===== src/rtl/conv_coeff_ctrl_if.sv =====
// Host write/commit bus of conv_coeff_ctrl: shadow-bank writes, commit strobe and status.
interface conv_coeff_ctrl_if #(
  parameter int COEFF_W = 9
);
  logic               wr_valid_i;
  logic               wr_ready_o;
  logic [3:0]         wr_addr_i;
  logic [COEFF_W-1:0] wr_data_i;
  logic               commit_i;
  logic               pending_o;
  logic               addr_err_o;

  modport master (
    output wr_valid_i, wr_addr_i, wr_data_i, commit_i,
    input  wr_ready_o, pending_o, addr_err_o
  );

  modport slave (
    input  wr_valid_i, wr_addr_i, wr_data_i, commit_i,
    output wr_ready_o, pending_o, addr_err_o
  );
endinterface


===== src/rtl/conv_coeff_ctrl.sv =====
// Double-banked 3x3 coefficient store streaming taps to a convolution datapath on each vs_i frame.
// Optional readback port of the active bank: define CONV_CTRL_READBACK_EN.
//
// state  | meaning
// IDLE   | vs_i low (or not yet re-armed); tap 0 preloaded on coeff_o; bank swap allowed
// STREAM | taps 1..N_COEFF-1 driven, idx is the tap currently on coeff_o
// HOLD   | all taps sent, coeff_o = 0 until vs_i falls
module conv_coeff_ctrl #(
  parameter int COEFF_W = 9,
  parameter int N_COEFF = 9
) (
  input  logic               clk,
  input  logic               rst_n,
  input  logic               vs_i,
  conv_coeff_ctrl_if.slave   wr_bus,
  output logic [COEFF_W-1:0] coeff_o,
  output logic               stream_o
`ifdef CONV_CTRL_READBACK_EN
  ,
  input  logic [3:0]         rd_addr_i,
  output logic [COEFF_W-1:0] rd_data_o
`endif
);

  localparam int IDX_W = (N_COEFF > 1) ? $clog2(N_COEFF) : 1;
  localparam int MID   = (N_COEFF - 1) / 2;

  typedef enum logic [1:0] {IDLE, STREAM, HOLD} state_e;

  state_e             state_q;
  logic [IDX_W-1:0]   idx_q;
  logic [IDX_W-1:0]   idx_inc;
  logic [COEFF_W-1:0] shadow_q [N_COEFF];
  logic [COEFF_W-1:0] active_q [N_COEFF];
  logic [COEFF_W-1:0] active_d [N_COEFF];
  logic [COEFF_W-1:0] coeff_q;
  logic               pending_q;
  logic               addr_err_q;
  logic               vs_low_q;
  logic               wr_fire;
  logic               wr_in_range;
  logic               launch;
  logic               swap;

  assign wr_fire     = wr_bus.wr_valid_i & ~pending_q;
  assign wr_in_range = {1'b0, wr_bus.wr_addr_i} < 5'(N_COEFF);

  // A frame starts only on a sampled low-to-high of vs_i, so reset mid-frame waits for the next frame.
  assign launch = (state_q == IDLE) & vs_i & vs_low_q;
  // No swap in the launch cycle: that frame already committed to the old tap 0.
  assign swap   = pending_q & (state_q == IDLE) & ~launch;
  assign idx_inc = idx_q + IDX_W'(1);

  always_comb begin
    for (int i = 0; i < N_COEFF; i++) begin
      active_d[i] = swap ? shadow_q[i] : active_q[i];
    end
  end

  always_ff @(posedge clk) begin
    if (!rst_n) begin
      state_q    <= IDLE;
      idx_q      <= '0;
      coeff_q    <= '0;
      pending_q  <= 1'b0;
      addr_err_q <= 1'b0;
      vs_low_q   <= 1'b0;
      for (int i = 0; i < N_COEFF; i++) begin
        shadow_q[i] <= (i == MID) ? COEFF_W'(1) : '0;
        active_q[i] <= (i == MID) ? COEFF_W'(1) : '0;
      end
    end else begin
      vs_low_q <= ~vs_i;

      if (wr_fire) begin
        if (wr_in_range) shadow_q[wr_bus.wr_addr_i] <= wr_bus.wr_data_i;
        else             addr_err_q <= 1'b1;
      end

      if (swap)                            pending_q <= 1'b0;
      else if (wr_bus.commit_i && !pending_q) pending_q <= 1'b1;

      for (int i = 0; i < N_COEFF; i++) begin
        active_q[i] <= active_d[i];
      end

      case (state_q)
        IDLE: begin
          idx_q <= '0;
          if (launch) begin
            state_q <= STREAM;
            idx_q   <= IDX_W'(1);
            coeff_q <= active_q[1];
          end else begin
            coeff_q <= active_d[0];
          end
        end
        STREAM: begin
          if (!vs_i) begin
            state_q <= IDLE;
            idx_q   <= '0;
            coeff_q <= active_q[0];
          end else if (idx_q == IDX_W'(N_COEFF - 1)) begin
            state_q <= HOLD;
            idx_q   <= '0;
            coeff_q <= '0;
          end else begin
            idx_q   <= idx_inc;
            coeff_q <= active_q[idx_inc];
          end
        end
        HOLD: begin
          idx_q <= '0;
          if (!vs_i) begin
            state_q <= IDLE;
            coeff_q <= active_q[0];
          end else begin
            coeff_q <= '0;
          end
        end
        default: begin
          state_q <= IDLE;
          idx_q   <= '0;
          coeff_q <= '0;
        end
      endcase
    end
  end

  assign coeff_o           = coeff_q;
  assign stream_o          = (state_q == STREAM) | launch;
  assign wr_bus.wr_ready_o = ~pending_q;
  assign wr_bus.pending_o  = pending_q;
  assign wr_bus.addr_err_o = addr_err_q;

`ifdef CONV_CTRL_READBACK_EN
  logic [COEFF_W-1:0] rd_data_q;

  always_ff @(posedge clk) begin
    if (!rst_n) begin
      rd_data_q <= '0;
    end else if ({1'b0, rd_addr_i} < 5'(N_COEFF)) begin
      rd_data_q <= active_q[rd_addr_i];
    end else begin
      rd_data_q <= '0;
    end
  end

  assign rd_data_o = rd_data_q;
`endif

endmodule

===== src/flat_wrapper.sv =====
// flat-port wrapper written by rule: the top's interface ports become plain ports
module conv_coeff_ctrl_flat 
#(
  parameter int COEFF_W = 9,
  parameter int N_COEFF = 9
)
  (clk, rst_n, vs_i, coeff_o, stream_o, wr_bus_wr_valid_i, wr_bus_wr_addr_i, wr_bus_wr_data_i, wr_bus_commit_i, wr_bus_wr_ready_o, wr_bus_pending_o, wr_bus_addr_err_o);
  conv_coeff_ctrl_if #(.COEFF_W(COEFF_W)) wr_bus_i ();
  input  logic clk;
  input  logic rst_n;
  input  logic vs_i;
  output logic [COEFF_W-1:0] coeff_o;
  output logic stream_o;
  input wire logic [$bits(wr_bus_i.wr_valid_i)-1:0] wr_bus_wr_valid_i;
  input wire logic [$bits(wr_bus_i.wr_addr_i)-1:0] wr_bus_wr_addr_i;
  input wire logic [$bits(wr_bus_i.wr_data_i)-1:0] wr_bus_wr_data_i;
  input wire logic [$bits(wr_bus_i.commit_i)-1:0] wr_bus_commit_i;
  output wire logic [$bits(wr_bus_i.wr_ready_o)-1:0] wr_bus_wr_ready_o;
  output wire logic [$bits(wr_bus_i.pending_o)-1:0] wr_bus_pending_o;
  output wire logic [$bits(wr_bus_i.addr_err_o)-1:0] wr_bus_addr_err_o;
  assign wr_bus_i.wr_valid_i = wr_bus_wr_valid_i;
  assign wr_bus_i.wr_addr_i = wr_bus_wr_addr_i;
  assign wr_bus_i.wr_data_i = wr_bus_wr_data_i;
  assign wr_bus_i.commit_i = wr_bus_commit_i;
  assign wr_bus_wr_ready_o = wr_bus_i.wr_ready_o;
  assign wr_bus_pending_o = wr_bus_i.pending_o;
  assign wr_bus_addr_err_o = wr_bus_i.addr_err_o;
  conv_coeff_ctrl #(.COEFF_W(COEFF_W), .N_COEFF(N_COEFF)) u_core (.clk(clk), .rst_n(rst_n), .vs_i(vs_i), .wr_bus(wr_bus_i), .coeff_o(coeff_o), .stream_o(stream_o));
endmodule

===== config.mk =====
export PLATFORM = asap7
export DESIGN_NAME = conv_coeff_ctrl_flat
export DESIGN_NICKNAME = d
export VERILOG_FILES = /design/src/rtl/conv_coeff_ctrl_if.sv /design/src/rtl/conv_coeff_ctrl.sv /design/src/flat_wrapper.sv
export SDC_FILE = /design/constraint.sdc
export NUM_CORES = 1
export LEC_CHECK = 0
export BUFFER_PORTS_ARGS = -buffer_cell BUFx2_ASAP7_75t_R
export CAP_MARGIN = 10
export CORE_ASPECT_RATIO = 1.2
export CORE_MARGIN = 1
export CORE_UTILIZATION = 50
export CORNER = WC
export CTS_CLUSTER_SIZE = 10
export DETAILED_ROUTE_END_ITERATION = 10
export PLACE_DENSITY = 0.69
export SLEW_MARGIN = 20
export SYNTH_ARGS = -nofsm -noshare
export SYNTH_HDL_FRONTEND = slang
export SYNTH_SLANG_ARGS = --single-unit

===== constraint.sdc =====
# times in ps, capacitances in fF
create_clock -name clk -period 900 [get_ports clk]
set_input_delay 135 -clock clk [delete_from_list [all_inputs] [get_ports clk]]
set_output_delay 135 -clock clk [all_outputs]
set_load 3 [all_outputs]

After elaboration in Yosys (flattened, before gate mapping)
Memories as Yosys holds them, arrays and structs flattened.
Cells that the tools add are included.
{"block": "totals", "register_bits": 18, "latch_bits": 0, "mem_bits_rw": 162, "romBits": 0, "in_bits": 18, "out_inout_bits": 13, "word_cells": 86, "memories": 2}
{"block": "classes", "addsub": 1, "n_mul": 0, "n_div": 0, "n_lt_le_gt_ge": 1, "n_eq_ne": 7, "shifts": 0, "mux": 41, "bitwise": 20, "reduce_logical": 8}
{"memory": "u_core.active_q", "depth": 9, "word_bits": 9, "read_ports": 3, "rd_ports_with_merged_regs": 0, "write_ports": 9, "line_no": "conv_coeff_ctrl.sv:34", "text": "logic [COEFF_W-1:0] active_q [N_COEFF];"}
{"memory": "u_core.shadow_q", "depth": 9, "word_bits": 9, "read_ports": 9, "rd_ports_with_merged_regs": 0, "write_ports": 9, "line_no": "conv_coeff_ctrl.sv:33", "text": "logic [COEFF_W-1:0] shadow_q [N_COEFF];"}
{"cell": "9-bit 2-to-1 mux", "count": 23}
{"cell": "9-bit case mux with 3 select lines", "count": 1}
{"cell": "4-bit 2-to-1 mux", "count": 3}
{"cell": "1-bit bitwise OR", "count": 10}
{"cell": "9-bit OR reduction", "count": 1}
{"cell": "1-bit 2-to-1 mux", "count": 8}
{"cell": "2-bit 2-to-1 mux", "count": 4}
{"cell": "4-bit case mux with 2 select lines", "count": 1}
{"cell": "2-bit case mux with 3 select lines", "count": 1}
{"cell": "1-bit AND", "count": 5}
{"cell": "1-bit inverter", "count": 5}
{"cell": "4-bit by 1-bit adder with 4-bit output, second input constant", "count": 1}
{"cell": "4-bit equality test, second input constant", "count": 1}
{"cell": "4-bit < comparator, second input constant", "count": 1}
{"cell": "2-bit AND reduction", "count": 2}
{"cell": "3-bit by 2-bit != test with 1-bit output, second input constant", "count": 1}
{"cell": "3-bit AND reduction", "count": 1}
{"cell": "2-bit by 1-bit equality test with 1-bit output, second input constant", "count": 1}
{"cell": "2-bit equality test, second input constant", "count": 1}
{"cell": "2-bit zero test", "count": 1}
{"cell": "2-bit by 1-bit != test with 1-bit output, second input constant", "count": 1}
{"cell": "2-bit != test, second input constant", "count": 1}
{"cell": "2-bit OR reduction", "count": 1}
{"cell": "1-bit logical AND", "count": 1}
{"cell": "2 further kinds", "count": 2}

Depth between registers and ports, before layout
Gate-level depths: netlist of the first run.
{"block": "depth", "ltp_word": 8, "depth_mapped": 10, "mapped_depth_nobuf": 5}

Least setup slack after synthesis of the first run
Ideal clock, no wire load.
{"block": "synth_timing", "path_kind": "input port to flip-flop", "startpoint": "input vs_i", "endpoint": "memory u_core.active_q[0][7]", "setup_ps": 26.8, "arrival_ps": 397.1, "t_required_ps": 873.2, "path_slack_ps": 476.1, "stages": 8, "path_buffers": 4, "cell_sequence": "AO21x1 -> BUFx6f -> OR2x2 -> BUFx6f -> BUFx3 -> NAND2x1 -> OA211x2 -> BUFx6f"}
{"item": "from (decl)", "line_no": "flat_wrapper.sv:11", "text": "input logic vs_i;"}
{"item": "to (decl)", "line_no": "conv_coeff_ctrl.sv:34"}

Worst setup path in the final report of the first run
{"block": "layout_timing", "startpoint": "register u_core.idx_q[0]", "endpoint": "register u_core.coeff_q[8] (netlist: u_core.coeff_o[8])"}
{"block": "layout_via", "elab_chain_cells": 5, "elab_cells_between_ends": 6, "cone_classes": "1 x add/sub; 1 x eq/ne; 3 x mux; 1 x memory"}
{"item": "from (decl)", "line_no": "conv_coeff_ctrl.sv:31", "text": "logic [IDX_W-1:0] idx_q;"}
{"item": "from (signal assigned)", "line_no": "conv_coeff_ctrl.sv:108", "text": "idx_q <= idx_inc;"}
{"item": "4-bit by 1-bit adder with 4-bit output", "line_no": "conv_coeff_ctrl.sv:52", "text": "assign idx_inc = idx_q + IDX_W'(1);"}
{"item": "memory read 9 x 9 bit"}
{"item": "9-bit 2-to-1 mux *", "line_no": "conv_coeff_ctrl.sv:103", "text": "end else if (idx_q == IDX_W'(N_COEFF - 1)) begin"}
{"item": "9-bit 2-to-1 mux *", "line_no": "conv_coeff_ctrl.sv:99", "text": "if (!vs_i) begin"}
{"item": "9-bit case mux with 3 select lines *", "line_no": "conv_coeff_ctrl.sv:87", "text": "case (state_q)"}
{"item": "to (signal assigned)", "line_no": "conv_coeff_ctrl.sv:93", "text": "coeff_q <= active_q[1];"}
{"item": "to (signal assigned)", "line_no": "conv_coeff_ctrl.sv:102", "text": "coeff_q <= active_q[0];"}
{"item": "to (signal assigned)", "line_no": "conv_coeff_ctrl.sv:109", "text": "coeff_q <= active_q[idx_inc];"}
{"item": "to (decl)", "line_no": "conv_coeff_ctrl.sv:36", "text": "logic [COEFF_W-1:0] coeff_q;"}
Every way passes the cells marked *; elsewhere a longest branch is shown, timed or not.
A chain may end at the register's enable or synchronous reset.

==> impl_metrics.toml, run 1 <==
[cells_and_area]
utilization_pct = 48.7
drive_gt1_share_pct = 28.4
antenna_cells = 0
final_area_um2 = 126
area_delta_synth_final_pct = -3.80
nets = 926

[die]
ioPinCount = 31
die_area_um2 = 330
die_x_um = 16.8
fp.dieH_um = 19.7
rows = 65
initial_core_util_pct = 50.7
coreArea_um2 = 258

[synthesis]
synthesis.instances = 1006
yosys_warnings = 8
synth_fp_nets = 1024
synth_top_cell_area_share_pct = 40.2
ys_seq_area_share_pct = 40.2
synthDistinctLibCells = 28
synth_largest_area_cell = "DFFHQNx1"
synthTopCellsByArea = "DFFHQNx1, OA211x2, BUFx6f, AND3x1, AO21x1"
synth-seq-cells = 180
netlist_area_um2 = 131
postSynthAreaPerCell_um2 = 0.130

[status]
status = "completed"

[routing]
antenna_left = 0
viasPerCell = 7.49
m3WireLength_um = 1170
wl_per_cell_um = 2.27
drtIter0Drc = 293
first_pass_iters = 4
drc = 0
wl_m2_um = 1000
wl_um = 2380
routed-via-count = 7872
dr_wl_m4_um = 176

[power]
power_density_nw_per_um2 = 3480
ir_drop_uv = 1220
power_leakage_nw = 1560

[sta]
setup_viol = 0
period_share_pct = 68.6
fin_skew_ps = 8.50
fin_ws_ps = 282
tightest_slew_ps = 235
finalHoldViolCount = 0
min_period_ps = 618
rsz0062_at_grt = "no"
slew_headroom_pct = 26.5
fmax_ghz = 1.62
tns_ps = 0
drv_slew = 0

[clock_tree]
postCtsHoldBufs = 0
htreeDepth = 4
ctsResizeCount = 0
post-cts-setup-buffers = 0
cts.path.max_buffers = 2
cts_buffers = 17
cts_root_buffer = "BUFx4"
clock_latency_ps = 128
path_clk_slew_ps = 27
cts_tree = "built"
clock-sinks = 180

[critical_path]
crit_family = "simple AND/OR/NAND/NOR gates"
critPathSlowestCell = "DFFHQNx2"
cp-start-kind = "flip-flop"
critical_path.cell_chain = "INVx2 > OR4x1 > AND4x1 > OA31x2 > OA21x2"
cp_max_fo = 31
cp_num_buf_inv = 1
cp_slowest_stage_delay_ps = 159
criticalPathCategory = "flip-flop to flip-flop"
critPathArrivalTime_ps = 722
critPathRequiredTime_ps = 1005
cp-end-kind = "flip-flop"

[place]
dp_hpwl_um = 1540
post-place-ws_ps = 276
io_buffers = 30
gp_congestion = 0.577
placed_area_um2 = 119

[worst_hold_path]
hold_path.class = "input pin to flip-flop"

[global_route]
grt_pass1_vias = 6875
grt_overflow = 0
grt_max_degree = 112
grt_pass1_wl_um = 3720
grt.total_usage_pct = 8.91

[flow_run]
drv_cap = 0
[Yosys cell counts (all sizes together)]
master  instances
AND5            2
XOR2            1
BUF           156
DFFHQN        180
OA31            9
OA33            8
AOI211          6
AOI21          16
OR4             3
NAND3           1
NOR2            5
INV           134
AND3           92
OR2            11
AND2           35
AND4            3
AO21           91
AO32            1
OAI21          10
OA211         108
NAND2          86
OA21           15
OR3            22
XNOR2           2
OR5             9
[kinds of logic after synthesis]
logic type | Yosys count | synth area share (%)
buffers and inverters | 290 | 18.5
AND/OR/NAND/NOR | 269 | 18.4
AO/OA/AOI/OAI | 264 | 22.5
flip-flops | 180 | 40.2
XOR/XNOR | 3 | 0.368
[worst paths after layout]
kind | depth (start not counted) | to | slack (ps) | startpoint
max | 5 | u_core.coeff_o[8] | 282 | u_core.idx_q[0]
min reg2reg | 2 | u_core.wr_bus.addr_err_o | 97 | u_core.wr_bus.addr_err_o
min | 2 | u_core.wr_bus.addr_err_o | 52 | wr_bus_wr_addr_i[3]
max reg2reg | 5 | u_core.coeff_o[8] | 282 | u_core.idx_q[0]
[where the power goes]
| group | internal (mW) | total [mW] | switching [mW] |
|---|---|---|---|
| Combinational | 0.0244 | 0.0508 | 0.0254 |
| Sequential | 0.201 | 0.208 | 0.00719 |
| Clock | 0.105 | 0.179 | 0.0733 |
[routing by layer]
layer / GRT usage, % / share of wire (%)
M4: 1.87 / 7.4
M7: 0 / 0
M5: 2.15 / 1.6
M2: 22.1 / 42
M3: 17.3 / 49
M6: 0 / 0
[registers in the layout (all words and copies together) (netlist names)]
| register | flops |
|---|---|
| u_core.shadow_q | 81 |
| u_core.idx_q | 4 |
| u_core.wr_bus.pending_o | 1 |
| u_core.wr_bus.addr_err_o | 1 |
| u_core.active_q | 81 |
| u_core.coeff_o | 9 |
| u_core.vs_low_q | 1 |
| u_core.state_q | 2 |
[cells in the final DEF, fill, tap and decap left out]
master	n
OR5x1	9
OR3x1	22
DFFHQNx2	1
BUFx10	17
XOR2x2	1
BUFx4	1
OA21x2	15
BUFx2	34
OA33x2	8
BUFx5	3
BUFx3	2
CKINVDCx5p33	1
XNOR2x2	2
INVx2	1
NAND2x1	86
OA31x2	9
NAND3x1	1
OR4x1	3
BUFx24	4
INVx6	2
AO21x1	91
DFFHQNx1	179
AOI211x1	6
OA211x2	108
NOR2x1	5
AOI21x1	16
AND3x1	92
OR2x2	11
INVx5	3
INVx1	133
AND4x1	3
INVx3	3
AND2x2	35
BUFx6f	1
OAI21x1	10
AND5x1	2
AO32x1	1
[through the flow]
stage          hold WS (ps)  cells  total power, mW
6_report               51.5   1051            0.438
5_1_grt                43.9   1051            0.448
4_1_cts                47.8   1051            0.439
3_5_place_dp           96.6   1019            0.265
3_3_place_gp           97.4   1019            0.265
2_1_floorplan          97.7   1006            0.279
[layout make-up]
class	count	area [µm²]
clock buffer	23	5.39
clock inverter	9	1.08
fill	1293	132
inverter	134	5.88
multi-input combinational	536	53.9
sequential	180	52.5
tap	130	3.79
timing repair buffer	39	3.08
(Power assumes the default switching activity.)
==> run 2: changes to the inputs <==
- PLACE_DENSITY: 0.69 -> 0.71
- clock period: 900 -> 505 ps (I/O delays scaled with it)
==> run 2 against run 1 <==
Against the previous run: clock-buffer cell count rose by 1; core utilization rose by 0.25 points; clock skew rose by 0.24 ps; wire length fell by 2.6%; total power rose by 77%; sequential power rose by 78%; non-clock buffer count rose by 9; via count fell by 0.18%; cell area rose by 0.52%; critical path type is now flip-flop to output pin.
==> impl_metrics.toml, run 2 (synthesis results as in run 1) <==
[die]
coreArea_um2 = 258
die_x_um = 16.8
initial_core_util_pct = 50.7
fp.dieH_um = 19.7
ioPinCount = 31
die_area_um2 = 330
rows = 65

[clock_tree]
clock-sinks = 180
cts.path.max_buffers = 2
cts_buffers = 17
htreeDepth = 4
post-cts-setup-buffers = 0
path_clk_slew_ps = 27
cts_tree = "built"
cts_root_buffer = "BUFx4"
clock_latency_ps = 127

[cells_and_area]
final_common_cell = "DFFHQNx1"
antenna_cells = 0
final_cell_mix = "DFFHQNx1, INVx1, OA211x2"
nets = 935
drive_gt1_share_pct = 29.2
area_delta_synth_final_pct = -3.29

[routing]
first_pass_iters = 4
viasPerCell = 7.41
antenna_left = 0
routed-via-count = 7858
drtIter0Drc = 294
wl_per_cell_um = 2.19
drc = 0
wl_um = 2320

[place]
gp_congestion = 0.578
post-place-ws_ps = 66.3
io_buffers = 30
dp_hpwl_um = 1540

[sta]
slew_headroom_pct = 5.46
setup_viol = 0
tightest_slew_ps = 303
fin_ws_ps = 35.1
tns_ps = 0
fin_skew_ps = 8.73
min_period_ps = 470
fmax_ghz = 2.13
drv_slew = 0
period_share_pct = 93.0
hold_ws_ps = 10.8
finalHoldViolCount = 0
rsz0062_at_grt = "no"

[power]
total_power_mw = 0.773
power_density_nw_per_um2 = 6120
ir_drop_uv = 2270
power_leakage_nw = 1570

[critical_path]
cp-start-kind = "flip-flop"
reg2reg_from = "u_core.idx_q[3]"
critPathArrivalTime_ps = 394
worstSetupStartpoint = "u_core.state_q[1]"
criticalPathCategory = "flip-flop to output pin"
cp_max_fo = 8
critPathRequiredTime_ps = 429
cp-end-kind = "output pin"

[global_route]
grt.total_usage_pct = 8.66
grt_max_degree = 106
grt_pass1_vias = 6996
grt_overflow = 0
grt_pass1_wl_um = 3660

[status]
status = "completed"

[flow_run]
drv_cap = 0

[worst_hold_path]
hold_start = "wr_bus_wr_data_i[0]"
hold_path.class = "input pin to flip-flop"
[run 2: cell types whose count changed in the layout (fill, tap and decap cells not counted), sizes merged]
cell	previous run	this run
INV	142	141
BUF	62	72
[run 2: layout make-up]
class	count	area [µm²]
multi-input combinational	536	53.9
timing repair buffer	48	3.82
clock inverter	8	1.05
clock buffer	24	5.32
fill	1296	131
tap	130	3.79
sequential	180	52.5
inverter	134	5.89
[run 2: what timing repair did]
item	in CTS	in global routing
hold endpoints to repair	2	0
endpoints found under the setup margin	0	1
gates resized for setup	0	1
hold buffers	2	0
[run 2: worst max-delay path, cell delays in order (launching register included)]
cell      delay [ps]
DFFHQNx1          85
BUFx2             50
AND4x1            64
AO21x1            32
BUFx2             36
[run 2: worst paths after layout]
| path | end | slack [ps] | depth (start not counted) |
|---|---|---|---|
| worst max-delay path | stream_o | 35 | 4 |
| worst min-delay path | u_core.shadow_q[4][0] | 11 | 3 |
| worst max register to register | u_core.coeff_o[6] | 64 | 4 |
| worst min register to register | u_core.active_q[4][0] | 95 | 3 |
[run 2: power breakdown]
| part | switching, mW | total (mW) | leakage, nW | internal (mW) |
|---|---|---|---|---|
| Combinational | 0.0449 | 0.0899 | 972 | 0.0441 |
| Sequential | 0.0132 | 0.371 | 472 | 0.357 |
| Clock | 0.129 | 0.312 | 126 | 0.183 |
[run 2: metal layers]
metal | routed length, µm | track usage, % | part of all wire (%)
M5 | 44 | 2.17 | 1.9
M7 | 0 | 0 | 0
M2 | 959 | 20.7 | 41
M3 | 1160 | 17.4 | 50
M6 | 0 | 0 | 0
M4 | 161 | 1.81 | 6.9
[run 2: per-stage QoR]
step	area, µm²	cells	util (%)
global route	126	1060	49.0
CTS	126	1060	49.0
finish	126	1060	49.0
global placement	120	1026	46.5
floorplan	131	1006	-
detailed placement	120	1026	46.5
==> run 3: changes to the inputs <==
- BUFFER_PORTS_ARGS: -buffer_cell BUFx2_ASAP7_75t_R -> -buffer_cell BUFx4_ASAP7_75t_R
- SKIP_CTS_REPAIR_TIMING: default -> 1
==> run 3 against run 2 <==
Against the previous run: flip-flop and latch count stayed put; critical path depth is the same; maximum frequency decreased by 2.4%; worst hold slack lost 2.0 ps; combinational power grew 5.1%; wire length is 2.0% higher; worst setup slack got worse by 12 ps; register-to-register slack about the same; global-route usage increased by 0.11 points; cell area increased by 1.0%.
==> impl_metrics.toml, run 3 (synthesis results as in run 1) <==
[clock_tree]
cts_buffers = 17
htreeDepth = 4
cts_root_buffer = "BUFx4"
path_clk_slew_ps = 29
cts_tree = "built"
clock-sinks = 180
cts.path.max_buffers = 2
clock_latency_ps = 129

[global_route]
grt_overflow = 0
grt_pass1_wl_um = 3670
grt_pass1_vias = 6908
grt.total_usage_pct = 8.76
grt_max_degree = 110

[place]
gp_congestion = 0.582
post-place-ws_ps = 68.6
dp_hpwl_um = 1580
io_buffers = 30
placed_area_um2 = 121

[routing]
wl_m2_um = 978
routed-via-count = 7960
dr_wl_m4_um = 157
wl_um = 2370
viasPerCell = 7.48
first_pass_iters = 4
drtIter0Drc = 282
drc = 0
m3WireLength_um = 1190
antenna_left = 0
wl_per_cell_um = 2.23

[cells_and_area]
area_delta_synth_final_pct = -2.30
final_common_cell = "DFFHQNx1"
nets = 939
utilization_pct = 49.5
drive_gt1_share_pct = 29.6
antenna_cells = 0
final_area_um2 = 128
final_cell_mix = "DFFHQNx1, INVx1, OA211x2"

[critical_path]
critPathArrivalTime_ps = 406
cp_max_fo = 8
cp_slowest_stage_delay_ps = 85
critPathRequiredTime_ps = 429
critical_path.cell_chain = "BUFx2 > AND4x1 > AO21x1 > BUFx4"
cp-start-kind = "flip-flop"
cp_num_buf_inv = 2
criticalPathCategory = "flip-flop to output pin"
critPathSlowestCell = "DFFHQNx1"
crit_family = "buffers and inverters"
cp-end-kind = "output pin"

[die]
ioPinCount = 31
rows = 65
die_x_um = 16.8
die_area_um2 = 330
initial_core_util_pct = 50.7
fp.dieH_um = 19.7
coreArea_um2 = 258

[sta]
rsz0062_at_grt = "no"
tightest_slew_ps = 197
tns_ps = 0
min_period_ps = 481
finalHoldViolCount = 0
fmax_ghz = 2.08
fin_ws_ps = 23.6
setup_viol = 0
fin_skew_ps = 10.9
period_share_pct = 95.3
drv_slew = 0
slew_headroom_pct = 38.4

[power]
power_leakage_nw = 1600
power_density_nw_per_um2 = 5900
ir_drop_uv = 2410

[flow_run]
drv_cap = 0

[worst_hold_path]
hold_path.class = "input pin to flip-flop"

[status]
status = "completed"
## run 3: path summary, 6_finish.rpt
path,start,to,slack (ps),cells past startpoint
max,u_core.state_q[1],stream_o,24,4
min,wr_bus_wr_data_i[6],u_core.shadow_q[5][6],9,2
min reg2reg,u_core.shadow_q[4][3],u_core.active_q[4][3],105,2
max reg2reg,u_core.idx_q[3],u_core.coeff_o[5],65,4
## run 3: through the flow
stage / cells / power, mW / hold slack, ps
floorplan: 1006 / 0.495 / 97.3
CTS: 1060 / 0.754 / -4.90
global route: 1064 / 0.770 / 0.594
detailed placement: 1028 / 0.475 / 95.8
finish: 1064 / 0.752 / 8.77
global placement: 1028 / 0.475 / 94.4
## run 3: power breakdown
part	switching (mW)	internal, mW
Clock	0.130	0.156
Combinational	0.0458	0.0477
Sequential	0.0131	0.357
## run 3: layer usage
metal / share of wire, % / global-route usage [%] / vias to the layer above
M7: 0 / 0 / -
M3: 50 / 17.8 / 397
M4: 6.6 / 1.66 / 40
M2: 41 / 21.0 / 4381
M5: 1.9 / 2.11 / 0
M1: - / - / 3142
M6: 0 / 0 / 0
## run 3: area by class of cell
class / instances / area, µm²
tap: 130 / 3.79
sequential: 180 / 52.5
timing repair buffer: 52 / 5.54
inverter: 134 / 5.89
clock inverter: 10 / 1.44
fill: 1275 / 130
clock buffer: 22 / 4.51
multi-input combinational: 536 / 53.9
